<file path="src/rtl/dla_walk_ctrl_if.sv">
// dla_walk_ctrl_if: particle-checker handshake and VRAM Avalon-MM write bus of the DLA walker
interface dla_walk_ctrl_if #(
  parameter int H_SIZE = 10,
  parameter int V_SIZE = 9,
  parameter int AVN_AW = 19,
  parameter int AVN_DW = 16
);
  logic [H_SIZE-1:0] check_x;
  logic [V_SIZE-1:0] check_y;
  logic check_start;
  logic check_done;
  logic hit_boundary;
  logic hit_neighbor;
  logic [AVN_AW-1:0] vram_avn_address;
  logic vram_avn_write;
  logic [AVN_DW-1:0] vram_avn_writedata;
  logic vram_avn_waitrequest;
  modport master (
    output check_x, check_y, check_start, vram_avn_address, vram_avn_write, vram_avn_writedata,
    input check_done, hit_boundary, hit_neighbor, vram_avn_waitrequest
  );
  modport slave (
    input check_x, check_y, check_start, vram_avn_address, vram_avn_write, vram_avn_writedata,
    output check_done, hit_boundary, hit_neighbor, vram_avn_waitrequest
  );
endinterface

</file>
<file path="src/rtl/dla_walk_ctrl.sv">
// dla_walk_ctrl: diffusion-limited-aggregation walker; spawns, walks and sticks particles into VRAM
module dla_walk_ctrl #(
  parameter int AVN_AW = 19,
  parameter int AVN_DW = 16,
  parameter int MAX_PARTICLES = 1024,
  parameter int MAX_STEPS = 4096,
  parameter logic [15:0] SEED = 16'hACE1,
  parameter int H_DISPLAY = 640,
  parameter int V_DISPLAY = 480,
  parameter int H_SIZE = $clog2(H_DISPLAY),
  parameter int V_SIZE = $clog2(V_DISPLAY)
) (
  input  logic clk,
  input  logic rst_n,
  input  logic start,
  output logic busy,
  output logic done,
  output logic [15:0] particle_count,
  dla_walk_ctrl_if.master bus
);
  localparam int SW = (MAX_STEPS > 1) ? $clog2(MAX_STEPS) : 1;
  typedef enum logic [7:0] {
    IDLE    = 8'h01,
    SEED_WR = 8'h02,
    SPAWN   = 8'h04,
    CHECK   = 8'h08,
    WAIT    = 8'h10,
    STEP    = 8'h20,
    WRITE   = 8'h40,
    DONE    = 8'h80
  } state_t;
  state_t state, state_nxt;
  logic [15:0] lfsr;
  logic [H_SIZE-1:0] pos_x, cand_x;
  logic [V_SIZE-1:0] pos_y, cand_y;
  logic [SW-1:0] step_cnt;
  logic [15:0] cnt_inc;
  logic cand_ok, wr_state, wr_acc, last, step_last;
  assign cand_x = lfsr[H_SIZE-1:0];
  assign cand_y = lfsr[15 -: V_SIZE];
  assign cand_ok = cand_x != '0 && cand_x <= H_SIZE'(H_DISPLAY - 2) &&
                   cand_y != '0 && cand_y <= V_SIZE'(V_DISPLAY - 2);
  assign wr_state = state == SEED_WR || state == WRITE;
  assign wr_acc = wr_state && !bus.vram_avn_waitrequest;
  assign cnt_inc = particle_count + 16'd1;
  assign last = cnt_inc == 16'(MAX_PARTICLES);
  assign step_last = step_cnt == SW'(MAX_STEPS - 1);
  assign busy = state != IDLE;
  assign done = state == DONE;
  assign bus.check_start = state == CHECK;
  assign bus.check_x = pos_x;
  assign bus.check_y = pos_y;
  assign bus.vram_avn_write = wr_state;
  // Address and data are gated so the bus idles at zero outside a write.
  assign bus.vram_avn_address = wr_state ?
    AVN_AW'(pos_x) + AVN_AW'(pos_y) * AVN_AW'(H_DISPLAY) : '0;
  assign bus.vram_avn_writedata = wr_state ? {AVN_DW{1'b1}} : '0;
  always_comb begin
    state_nxt = state;
    case (state)
      IDLE:           state_nxt = start ? SEED_WR : IDLE;
      SEED_WR, WRITE: state_nxt = !wr_acc ? state : last ? DONE : SPAWN;
      SPAWN:          state_nxt = cand_ok ? CHECK : SPAWN;
      CHECK:          state_nxt = WAIT;
      WAIT:           state_nxt = !bus.check_done ? WAIT : bus.hit_boundary ? SPAWN :
                                  bus.hit_neighbor ? WRITE : step_last ? SPAWN : STEP;
      STEP:           state_nxt = CHECK;
      DONE:           state_nxt = IDLE;
      default:        state_nxt = IDLE;
    endcase
  end
  always_ff @(posedge clk or negedge rst_n) begin
    if (!rst_n) begin
      state <= IDLE;
      lfsr <= SEED;
      pos_x <= '0;
      pos_y <= '0;
      step_cnt <= '0;
      particle_count <= '0;
    end else begin
      state <= state_nxt;
      lfsr <= {lfsr[0] ^ lfsr[2] ^ lfsr[3] ^ lfsr[5], lfsr[15:1]};
      if (state == IDLE && start) begin
        particle_count <= '0;
        pos_x <= H_SIZE'(H_DISPLAY / 2);
        pos_y <= V_SIZE'(V_DISPLAY / 2);
      end
      if (wr_acc) particle_count <= cnt_inc;
      if (state == SPAWN && cand_ok) begin
        pos_x <= cand_x;
        pos_y <= cand_y;
        step_cnt <= '0;
      end
      // Direction lfsr[1:0]: 0 x+1, 1 x-1, 2 y+1, 3 y-1; wraps silently, checker flags it.
      if (state == STEP) begin
        pos_x <= lfsr[1] ? pos_x : lfsr[0] ? pos_x - 1'b1 : pos_x + 1'b1;
        pos_y <= !lfsr[1] ? pos_y : lfsr[0] ? pos_y - 1'b1 : pos_y + 1'b1;
        step_cnt <= step_cnt + 1'b1;
      end
    end
  end
endmodule

</file>
<file path="src/flat_wrapper.sv">
// flat-port wrapper written by rule: the top's interface ports become plain ports
module dla_walk_ctrl_flat 
#(
  parameter int AVN_AW = 19,
  parameter int AVN_DW = 16,
  parameter int MAX_PARTICLES = 1024,
  parameter int MAX_STEPS = 4096,
  parameter logic [15:0] SEED = 16'hACE1,
  parameter int H_DISPLAY = 640,
  parameter int V_DISPLAY = 480,
  parameter int H_SIZE = $clog2(H_DISPLAY),
  parameter int V_SIZE = $clog2(V_DISPLAY)
)
  (clk, rst_n, start, busy, done, particle_count, bus_check_x, bus_check_y, bus_check_start, bus_vram_avn_address, bus_vram_avn_write, bus_vram_avn_writedata, bus_check_done, bus_hit_boundary, bus_hit_neighbor, bus_vram_avn_waitrequest);
  dla_walk_ctrl_if #(.H_SIZE(H_SIZE), .V_SIZE(V_SIZE), .AVN_AW(AVN_AW), .AVN_DW(AVN_DW)) bus_i ();
  input  logic clk;
  input  logic rst_n;
  input  logic start;
  output logic busy;
  output logic done;
  output logic [15:0] particle_count;
  output wire logic [$bits(bus_i.check_x)-1:0] bus_check_x;
  output wire logic [$bits(bus_i.check_y)-1:0] bus_check_y;
  output wire logic [$bits(bus_i.check_start)-1:0] bus_check_start;
  output wire logic [$bits(bus_i.vram_avn_address)-1:0] bus_vram_avn_address;
  output wire logic [$bits(bus_i.vram_avn_write)-1:0] bus_vram_avn_write;
  output wire logic [$bits(bus_i.vram_avn_writedata)-1:0] bus_vram_avn_writedata;
  input wire logic [$bits(bus_i.check_done)-1:0] bus_check_done;
  input wire logic [$bits(bus_i.hit_boundary)-1:0] bus_hit_boundary;
  input wire logic [$bits(bus_i.hit_neighbor)-1:0] bus_hit_neighbor;
  input wire logic [$bits(bus_i.vram_avn_waitrequest)-1:0] bus_vram_avn_waitrequest;
  assign bus_check_x = bus_i.check_x;
  assign bus_check_y = bus_i.check_y;
  assign bus_check_start = bus_i.check_start;
  assign bus_vram_avn_address = bus_i.vram_avn_address;
  assign bus_vram_avn_write = bus_i.vram_avn_write;
  assign bus_vram_avn_writedata = bus_i.vram_avn_writedata;
  assign bus_i.check_done = bus_check_done;
  assign bus_i.hit_boundary = bus_hit_boundary;
  assign bus_i.hit_neighbor = bus_hit_neighbor;
  assign bus_i.vram_avn_waitrequest = bus_vram_avn_waitrequest;
  dla_walk_ctrl #(.AVN_AW(AVN_AW), .AVN_DW(AVN_DW), .MAX_PARTICLES(MAX_PARTICLES), .MAX_STEPS(MAX_STEPS), .SEED(SEED), .H_DISPLAY(H_DISPLAY), .V_DISPLAY(V_DISPLAY), .H_SIZE(H_SIZE), .V_SIZE(V_SIZE)) u_core (.clk(clk), .rst_n(rst_n), .start(start), .busy(busy), .done(done), .particle_count(particle_count), .bus(bus_i));
endmodule
</file>
<file path="config.mk">
export PLATFORM = asap7
export DESIGN_NAME = dla_walk_ctrl_flat
export DESIGN_NICKNAME = d
export VERILOG_FILES = /design/src/rtl/dla_walk_ctrl_if.sv /design/src/rtl/dla_walk_ctrl.sv /design/src/flat_wrapper.sv
export SDC_FILE = /design/constraint.sdc
export NUM_CORES = 1
export LEC_CHECK = 0
export BUFFER_PORTS_ARGS = -buffer_cell BUFx2_ASAP7_75t_R
export CORE_ASPECT_RATIO = 0.8
export CORE_MARGIN = 3
export CORE_UTILIZATION = 53
export CORNER = WC
export DETAILED_ROUTE_END_ITERATION = 12
export PLACE_DENSITY_LB_ADDON = 0.15
export SLEW_MARGIN = 20
export SYNTH_ARGS = -nofsm -noshare
export SYNTH_HDL_FRONTEND = slang
export SYNTH_SLANG_ARGS = --single-unit
</file>
<file path="constraint.sdc">
# times in ps, capacitances in fF
create_clock -name clk -period 760 [get_ports clk]
set_input_delay 114 -clock clk [delete_from_list [all_inputs] [get_ports clk]]
set_output_delay 114 -clock clk [all_outputs]
set_load 2 [all_outputs]
</file>
==> flow_summary.toml, run 1 <==
[run_status]
status = "finished, violations left"
failed_checks = "negative setup slack"

[synthesis]
post_synth_inst_count = 615
syn-cell-area_um2 = 78.7
synth-seq-cells = 71
async_reset_ff_share_pct = 100
synth.area.top_cells = "DFFASRHQNx1 (34%), XNOR2x2 (5.9%), OA21x2 (5.7%)"
syn_area_per_cell_um2 = 0.128
ys_types = 35
synth_ff_type = "DFFASRHQNx1"
yosysTopAreaCellShare_pct = 34.2
ys_top_cells_by_count = "INVx1 (80), DFFASRHQNx1 (71), BUFx2 (52), AO21x1 (51), OA21x2 (44)"
yosys_warnings = 1
yosysMostFrequentCell = "INVx1"
yosysTopAreaCell = "DFFASRHQNx1"
ys_seq_area_share_pct = 34.2

[clock_network]
clk_pin_slew_worst_paths_ps = 36
clock-sinks = 71
clock_path_buffers = 2
cts-buffers-inserted = 9
clk_latency_ps = 95
htreeDepth = 3
root_buffer = "BUFx4"
cts_tree = "done"

[floorplan]
rows = 39
die_h_um = 16.9
die_area_um2 = 332
fp.coreArea_um2 = 143
start_util_pct = 55.1
top_level_ports = 81
die_width_um = 19.6

[drt]
route.m3.wl_um = 904
drc = 0
antenna_left = 0
routed_wl_um = 1820
viasPerCell = 7.42
vias = 6200
dr.pass1.iters = 4
wl_m2_um = 658
wl_m4_um = 220
wl_per_cell_um = 2.17
detailedRoute.firstIterationViolations = 228

[worst_setup_path]
cp_num_cells = 11
critPathTopFamily = "compound AO/OA/AOI/OAI gates"
crit_path_frequent_cell = "AO32x1"
crit_type = "reg -> out"
ff2ff_path_depth = 10
cp-start-kind = "flip-flop"
worstPathRequired_ps = 646
cp_max_fo = 4
arrival_ps = 703
slowest_delay_ps = 108
crit_end = "bus_vram_avn_address[18]"
crit_path_cell_trace = "XNOR2x2 > OR3x1 > FAx1 > AO32x1 > AO22x2 > MAJx2 > AO22x1 > AO221x1 > AO32x1 > OA211x2 > BUFx6f"
crit_slowest_cell = "DFFASRHQNx1"
r2r-start = "u_core.bus.check_y[0]$_DFFE_PN0P_"
worst_r2r_endpoint = "u_core.bus.check_y[6]$_DFFE_PN0P_"
crit_start = "u_core.bus.check_y[3]$_DFFE_PN0P_"
rrSetupSlack_ps = 126
crit_path_end_kind = "primary output"
cp_num_buf_inv = 1

[sta]
setup_tns_ps = -169
relSlewSlack_pct = 36.5
hold_slack_ps = 14.7
min_period_ps = 817
setup_ws_ps = -57.2
tightest_slew_ps = 203
setup_viol = 4
hold_viol = 0
fmax_mhz = 1220
rsz0062_at_grt = "yes"
period_share_pct = 108
skew_ps = 7.20
timing.final.max_slew_violations = 0

[layout]
syn2layout_area_growth_pct = 15.2
diodes = 0
nNetsFinal = 764
drive_above_1_share_pct = 34.3
final_cells = 836
fillCellCount = 822

[global_route]
grt_pass1_vias = 5358
grt_max_degree = 49
grt_first_pass_wirelength_um = 2800
grt_use_total_pct = 6.39
grt_overflow = 0

[min_path]
hold_class = "in -> async"

[pwr]
report.power.total_mw = 0.470
powerDensity_mw_per_mm2 = 5190
ir_drop_uv = 1960
cellLeakagePower_nw = 1060

[place]
numPortBuffers = 80
place_ws_ps = 15.8
dp_hpwl_um = 1380
gp_congestion = 0.540
dpl.cell_count = 811

[job]
maxCapViolations = 0
-- power by group --
group          internal [mW]  switching, mW  total, mW  leakage (nW)
Sequential            0.0795         0.0212      0.101           142
Combinational          0.162          0.147      0.310           886
Clock                 0.0274         0.0319     0.0594          28.6
-- layout by cell type, fill, tap and decap left out, types with 2 or more instances in the layout --
| cell | count |
|---|---|
| AND2x2 | 18 |
| AND3x1 | 35 |
| AND4x1 | 17 |
| AND5x1 | 6 |
| AO21x1 | 51 |
| AO221x1 | 12 |
| AO22x1 | 7 |
| AO32x1 | 14 |
| AOI21x1 | 5 |
| AOI221x1 | 2 |
| AOI22x1 | 5 |
| BUFx2 | 102 |
| BUFx3 | 5 |
| BUFx4 | 9 |
| BUFx6f | 4 |
| DFFASRHQNx1 | 71 |
| FAx1 | 4 |
| INVx1 | 80 |
| INVx3 | 3 |
| MAJx2 | 3 |
| NAND2x1 | 22 |
| NOR2x1 | 25 |
| NOR3x1 | 3 |
| OA211x2 | 6 |
| OA21x2 | 44 |
| OAI21x1 | 28 |
| OR2x2 | 10 |
| OR3x1 | 23 |
| OR4x1 | 14 |
| OR4x2 | 4 |
| OR5x1 | 2 |
| TIEHIx1 | 71 |
| XNOR2x2 | 29 |
| XOR2x2 | 12 |
-- through the flow --
stage                     util (%)  cell area (um2)
after global placement        61.2             87.4
final                         63.5             90.6
after floorplan                  -             81.8
after detailed placement      61.4             87.7
after CTS                     63.1             90.0
after global routing          63.5             90.6
-- how the worst min path moves through the flow --
stage	slack, ps	to	from	cells after the start
2_1_floorplan	71	u_core.lfsr[0]$_DFF_PN1_	rst_n	0
3_3_place_gp	81	u_core.lfsr[9]$_DFF_PN0_	u_core.lfsr[10]$_DFF_PN1_	1
3_5_place_dp	81	u_core.lfsr[9]$_DFF_PN0_	u_core.lfsr[10]$_DFF_PN1_	1
4_1_cts	38	u_core.state[2]$_DFFE_PN0P_	bus_vram_avn_waitrequest	2
5_1_grt	10	u_core.bus.check_x[0]$_DFFE_PN0P_	rst_n	1
6_report	15	u_core.bus.check_x[5]$_DFFE_PN0P_	rst_n	1
-- final cells by class --
cell class	instances	area, um2	share of cell area (%)
multi-input cells	405	44.0	48.5
flip-flops and latches	71	26.9	29.7
repair buffers	113	9.00	9.93
inverters	82	3.63	4.01
tie cells	71	3.11	3.43
well taps	78	2.27	2.51
clock buffers	12	1.37	1.51
clock inverters	4	0.335	0.370
-- cells by family after synthesis --
kind of cell	count (synthesis)	synth area share [%]
AOI/OAI and AO/OA	175	24.2
xor gates and xnor gates	41	8.36
other	1	0.0556
DFF	71	34.2
adders and majority gates	7	1.54
and+or+nand+nor	182	21.7
buffers and inverters	138	9.88
-- sequential cells by signal, indices dropped and copies added, names as in the netlist --
name	cells
u_core.lfsr	16
u_core.bus.check_x	10
u_core.state	8
u_core.bus.check_y	9
u_core.particle_count	16
u_core.step_cnt	12
-- metal layers --
metal	track usage (%)	up-vias
M7	0	-
M6	0	0
M5	1.02	2
M4	2.79	60
M1	-	2316
M3	12.8	428
M2	14.4	3394
-- worst register-to-register path, stage by stage (launching register included) --
cell         delay [ps]
DFFASRHQNx1         117
BUFx2                66
INVx1                39
FAx1                 81
AND4x1               65
OA21x2               36
AO21x1               36
XNOR2x2              62
AND2x2               31
OA211x2              51
AOI21x1              20
-- what timing repair did --
action | CTS | global route
hold buffers | 0 | 0
pin swaps | 8 | 6
resized for setup | 7 | 2
setup endpoints to repair | 4 | 4
setup buffers | 6 | 1
Note: power is estimated with default switching activity, not from simulation.
==> run 2: changes to the inputs <==
- CORE_UTILIZATION: 53 -> 54
- CTS_BUF_LIST: not set -> BUFx8_ASAP7_75t_R
==> flow_summary.toml, run 2 (same netlist as run 1, synthesis figures left out) <==
[clock_network]
clock_path_buffers = 2
cts_hold_buf = 0
cts_tree = "done"
clk_latency_ps = 78
clk_pin_slew_worst_paths_ps = 23
cts-buffers-inserted = 9
htreeDepth = 3
clock-sinks = 71
root_buffer = "BUFx8"

[drt]
routed_wl_um = 1780
antenna_left = 0
drc = 0
dr.pass1.iters = 4
vias = 6178
wl_per_cell_um = 2.13
detailedRoute.firstIterationViolations = 169
viasPerCell = 7.41

[sta]
skew_ps = 4.90
hold_viol = 0
rsz0062_at_grt = "yes"
setup_viol = 3
tightest_slew_ps = 210
timing.final.max_slew_violations = 0
fmax_mhz = 1250
period_share_pct = 105
hold_slack_ps = 29.2
relSlewSlack_pct = 34.4
min_period_ps = 798
setup_ws_ps = -37.8

[layout]
multiInputGateArea_um2 = 43.9
layout.cells.most_common_list = "BUFx2 (100), INVx1 (80), DFFASRHQNx1 (71), TIEHIx1 (71), AO21x1 (51)"
fillCellCount = 760
diodes = 0
nNetsFinal = 762
fin_util_pct = 64.3
final_common_cell = "BUFx2"
top_regs = "u_core.lfsr: 16 flops, u_core.particle_count: 16 flops, u_core.step_cnt: 12 flops"
drive_above_1_share_pct = 34.0
regArea_um2 = 26.9
syn2layout_area_growth_pct = 15.7

[min_path]
hold_class = "in -> async"

[worst_setup_path]
crit_path_end_kind = "primary output"
crit_path_frequent_cell = "AO32x1"
crit_path_cell_trace = "BUFx2 > INVx1 > AO32x1 > AO22x2 > MAJx2 > AO22x1 > AO221x1 > AO32x1 > OA211x2 > BUFx6f"
crit_start = "u_core.bus.check_y[2]$_DFFE_PN0P_"
cp_max_fo = 8
cp_num_buf_inv = 3
crit_slowest_cell = "DFFASRHQNx1"
cp-start-kind = "flip-flop"
r2r-start = "u_core.lfsr[0]$_DFF_PN1_"
worstPathRequired_ps = 646
crit_type = "reg -> out"
arrival_ps = 684
slowest_delay_ps = 120
critPathTopFamily = "compound AO/OA/AOI/OAI gates"

[pwr]
cellLeakagePower_nw = 1060
ir_drop_uv = 1960
powerDensity_mw_per_mm2 = 5300

[place]
dp_hpwl_um = 1370
numPortBuffers = 80
gp_congestion = 0.537

[global_route]
grt_pass1_vias = 5386
grt_max_degree = 48
grt_use_total_pct = 6.44
grt_first_pass_wirelength_um = 2790
grt_overflow = 0

[run_status]
failed_checks = "negative setup slack"
status = "finished, violations left"

[floorplan]
die_area_um2 = 327
rows = 39
die_width_um = 19.5
die_h_um = 16.8
top_level_ports = 81
fp.coreArea_um2 = 142
start_util_pct = 55.6

[job]
maxCapViolations = 0
## run 2: path summary, 6_finish.rpt
path | endpoint | slack [ps] | cells past startpoint
worst max-delay path | bus_vram_avn_address[18] | -38 | 10
worst min-delay path | u_core.bus.check_x[5]$_DFFE_PN0P_ | 29 | 1
worst max register to register | u_core.bus.check_y[6]$_DFFE_PN0P_ | 81 | 9
worst min register to register | u_core.lfsr[9]$_DFF_PN0_ | 80 | 1
max in group asynchronous | u_core.particle_count[2]$_DFFE_PN0P_ | 559 | 3
min in group clk | u_core.state[2]$_DFFE_PN0P_ | 61 | 2
## run 2: metal layers
layer	routed length [um]	vias to the layer above	GRT usage [%]
M3	876	437	13.0
M1	-	2312	-
M2	631	3369	14.4
M7	0	-	0
M5	38	0	1.10
M6	0	0	0
M4	229	60	2.63
## run 2: final cells by class
cell class,count,share of cell area (%)
well taps,78,2.50
inverters,82,3.99
multi-input cells,405,48.3
flip-flops and latches,71,29.6
tie cells,71,3.41
repair buffers,111,9.71
clock buffers,11,2.11
clock inverters,5,0.417
## run 2: power breakdown
| part | switching [mW] | internal (mW) | leakage (nW) |
|---|---|---|---|
| clock | 0.0331 | 0.0403 | 42.0 |
| combinational | 0.145 | 0.160 | 877 |
| sequential | 0.0228 | 0.0799 | 142 |
## run 2: worst reg2reg max path: stages, from the launching register on
cell	delay, ps
DFFASRHQNx1	124
INVx1	106
FAx1	114
AND4x1	63
OA21x2	36
AO21x1	37
XNOR2x2	63
AND2x2	32
OA211x2	52
AOI21x1	20
## run 2: stage by stage
| stage | instances | setup TNS (ps) | worst slack (ps) | area [um2] | total power, mW |
|---|---|---|---|---|---|
| 3_3_place_gp | 810 | 0 | 24.3 | 87.5 | 0.401 |
| 3_5_place_dp | 812 | 0 | 17.6 | 87.7 | 0.405 |
| 6_report | 834 | -95.5 | -37.8 | 91.0 | 0.482 |
| 2_1_floorplan | 685 | -2.70 | -2.70 | 81.8 | 0.358 |
| 5_1_grt | 834 | -179 | -58.7 | 91.0 | 0.503 |
| 4_1_cts | 832 | -119 | -42.3 | 90.5 | 0.484 |
## run 2: what timing repair did
action	in CTS	in global routing
setup buffers	4	0
pin swaps	6	2
gates resized for setup	6	0
endpoints found under the setup margin	3	4
==> run 3: changes to the inputs <==
- SKIP_CTS_REPAIR_TIMING: not set -> 1
==> flow_summary.toml, run 3 (same netlist as run 1, synthesis figures left out) <==
[pwr]
switching_share_pct = 41.6
pwr-share-clk_pct = 15.1
cellLeakagePower_nw = 1060
p_comb_share_pct = 63.6
pwr-share-seq_pct = 21.2
ir_drop_uv = 1840
p_switching_mw = 0.202
p_int_mw = 0.282
powerDensity_mw_per_mm2 = 5310

[drt]
drc = 0
route.m3.wl_um = 879
detailedRoute.firstIterationViolations = 173
routed_wl_um = 1780
dr.pass1.iters = 4
vias = 6172
wl_m2_um = 626
wl_m4_um = 234
wl_per_cell_um = 2.13
viasPerCell = 7.39
antenna_left = 0
dr.max_layer_used = "M5"

[run_status]
status = "finished, violations left"
failed_checks = "negative setup slack"

[sta]
rsz0062_at_grt = "yes"
skew_ps = 5.04
min_period_ps = 809
fmax_mhz = 1240
hold_slack_ps = 29.2
tightest_slew_ps = 210
setup_viol = 3
timing.final.max_slew_violations = 0
period_share_pct = 106
relSlewSlack_pct = 34.5
setup_ws_ps = -48.6
hold_viol = 0

[worst_setup_path]
crit_path_frequent_cell = "AO32x1"
cp_max_fo = 14
crit_path_end_kind = "primary output"
arrival_ps = 695
crit_type = "reg -> out"
crit_slowest_cell = "DFFASRHQNx1"
slowest_delay_ps = 93
critPathTopFamily = "compound AO/OA/AOI/OAI gates"
crit_path_cell_trace = "BUFx3 > OR2x2 > FAx1 > AO32x1 > AO22x2 > MAJx2 > AO22x1 > AO221x1 > AO32x1 > OA211x2 > BUFx2"
cp-start-kind = "flip-flop"
cp_num_buf_inv = 2
worstPathRequired_ps = 646

[clock_network]
clk_pin_slew_worst_paths_ps = 23
htreeDepth = 3
root_buffer = "BUFx8"
clock_path_buffers = 2
cts-buffers-inserted = 9
cts_tree = "done"
clock-sinks = 71
clk_latency_ps = 78

[job]
maxCapViolations = 0

[layout]
drive_above_1_share_pct = 34.2
diodes = 0
top_regs = "u_core.lfsr: 16 flops, u_core.particle_count: 16 flops, u_core.step_cnt: 12 flops"
design_area_um2 = 91.2
nNetsFinal = 763
fillCellCount = 759
regArea_um2 = 26.9
final_cells = 835
layout.cells.most_common_list = "BUFx2 (100), INVx1 (80), DFFASRHQNx1 (71), TIEHIx1 (71), AO21x1 (51)"
multiInputGateArea_um2 = 44.1
final_common_cell = "BUFx2"
syn2layout_area_growth_pct = 15.9

[floorplan]
top_level_ports = 81
start_util_pct = 55.6
rows = 39
fp.coreArea_um2 = 142
die_width_um = 19.5
die_area_um2 = 327
die_h_um = 16.8

[place]
gp_congestion = 0.537
numPortBuffers = 80
place_ws_ps = 17.6
dpl.cell_count = 812
dp_hpwl_um = 1370
dpl-instance-area_um2 = 87.7

[global_route]
grt_pass1_vias = 5370
grt_use_total_pct = 6.41
grt_max_degree = 48
grt_first_pass_wirelength_um = 2780
grt_overflow = 0

[min_path]
hold_class = "in -> async"
run 3: final timing paths:
check                                                  start                                    to  slack, ps  cells past startpoint
max                        u_core.bus.check_y[3]$_DFFE_PN0P_              bus_vram_avn_address[18]        -49                     11
min                                                    rst_n     u_core.bus.check_x[5]$_DFFE_PN0P_         29                      1
max reg2reg                         u_core.lfsr[0]$_DFF_PN1_     u_core.bus.check_y[6]$_DFFE_PN0P_         84                      9
min reg2reg                        u_core.lfsr[10]$_DFF_PN1_              u_core.lfsr[9]$_DFF_PN0_         80                      1
max in group asynchronous                              rst_n  u_core.particle_count[2]$_DFFE_PN0P_        558                      3
min in group clk                    bus_vram_avn_waitrequest           u_core.state[2]$_DFFE_PN0P_         60                      2
run 3: worst register-to-register path, stage by stage (launching register included):
cell	delay, ps
DFFASRHQNx1	124
INVx1	106
FAx1	114
AND4x1	63
OA21x2	36
AO21x1	35
XNOR2x2	62
AND2x2	32
OA211x2	52
AOI21x1	20
run 3: area by class of cell:
cell class / count / share of cell area, %
clock buffer: 11 / 2.11
clock inverter: 5 / 0.416
inverter: 82 / 3.98
multi-input combinational: 405 / 48.3
sequential: 71 / 29.5
tap: 78 / 2.49
tie: 71 / 3.41
timing repair buffer: 112 / 9.75
run 3: power groups by stage:
stage | Clock [mW] | Sequential (mW) | Combinational (mW)
final | 0.0734 | 0.103 | 0.308
after CTS | 0.0739 | 0.102 | 0.301
after global placement | 0 | 0.103 | 0.298
after floorplan | 0 | 0.0965 | 0.262
after global routing | 0.0767 | 0.104 | 0.324
after detailed placement | 0 | 0.104 | 0.301
run 3: per-stage QoR:
step,TNS [ps],total power [mW],util [%]
after detailed placement,0,0.405,62.0
after global routing,-203,0.505,64.4
after CTS,-180,0.478,63.6
after global placement,0,0.401,61.8
after floorplan,-2.70,0.358,-
final,-129,0.484,64.4
run 3: layer usage:
metal / up-vias / track usage [%]
M7: - / 0
M6: 0 / 0
M5: 0 / 1.10
M4: 59 / 2.63
M3: 450 / 12.9
M2: 3349 / 14.4
M1: 2314 / -
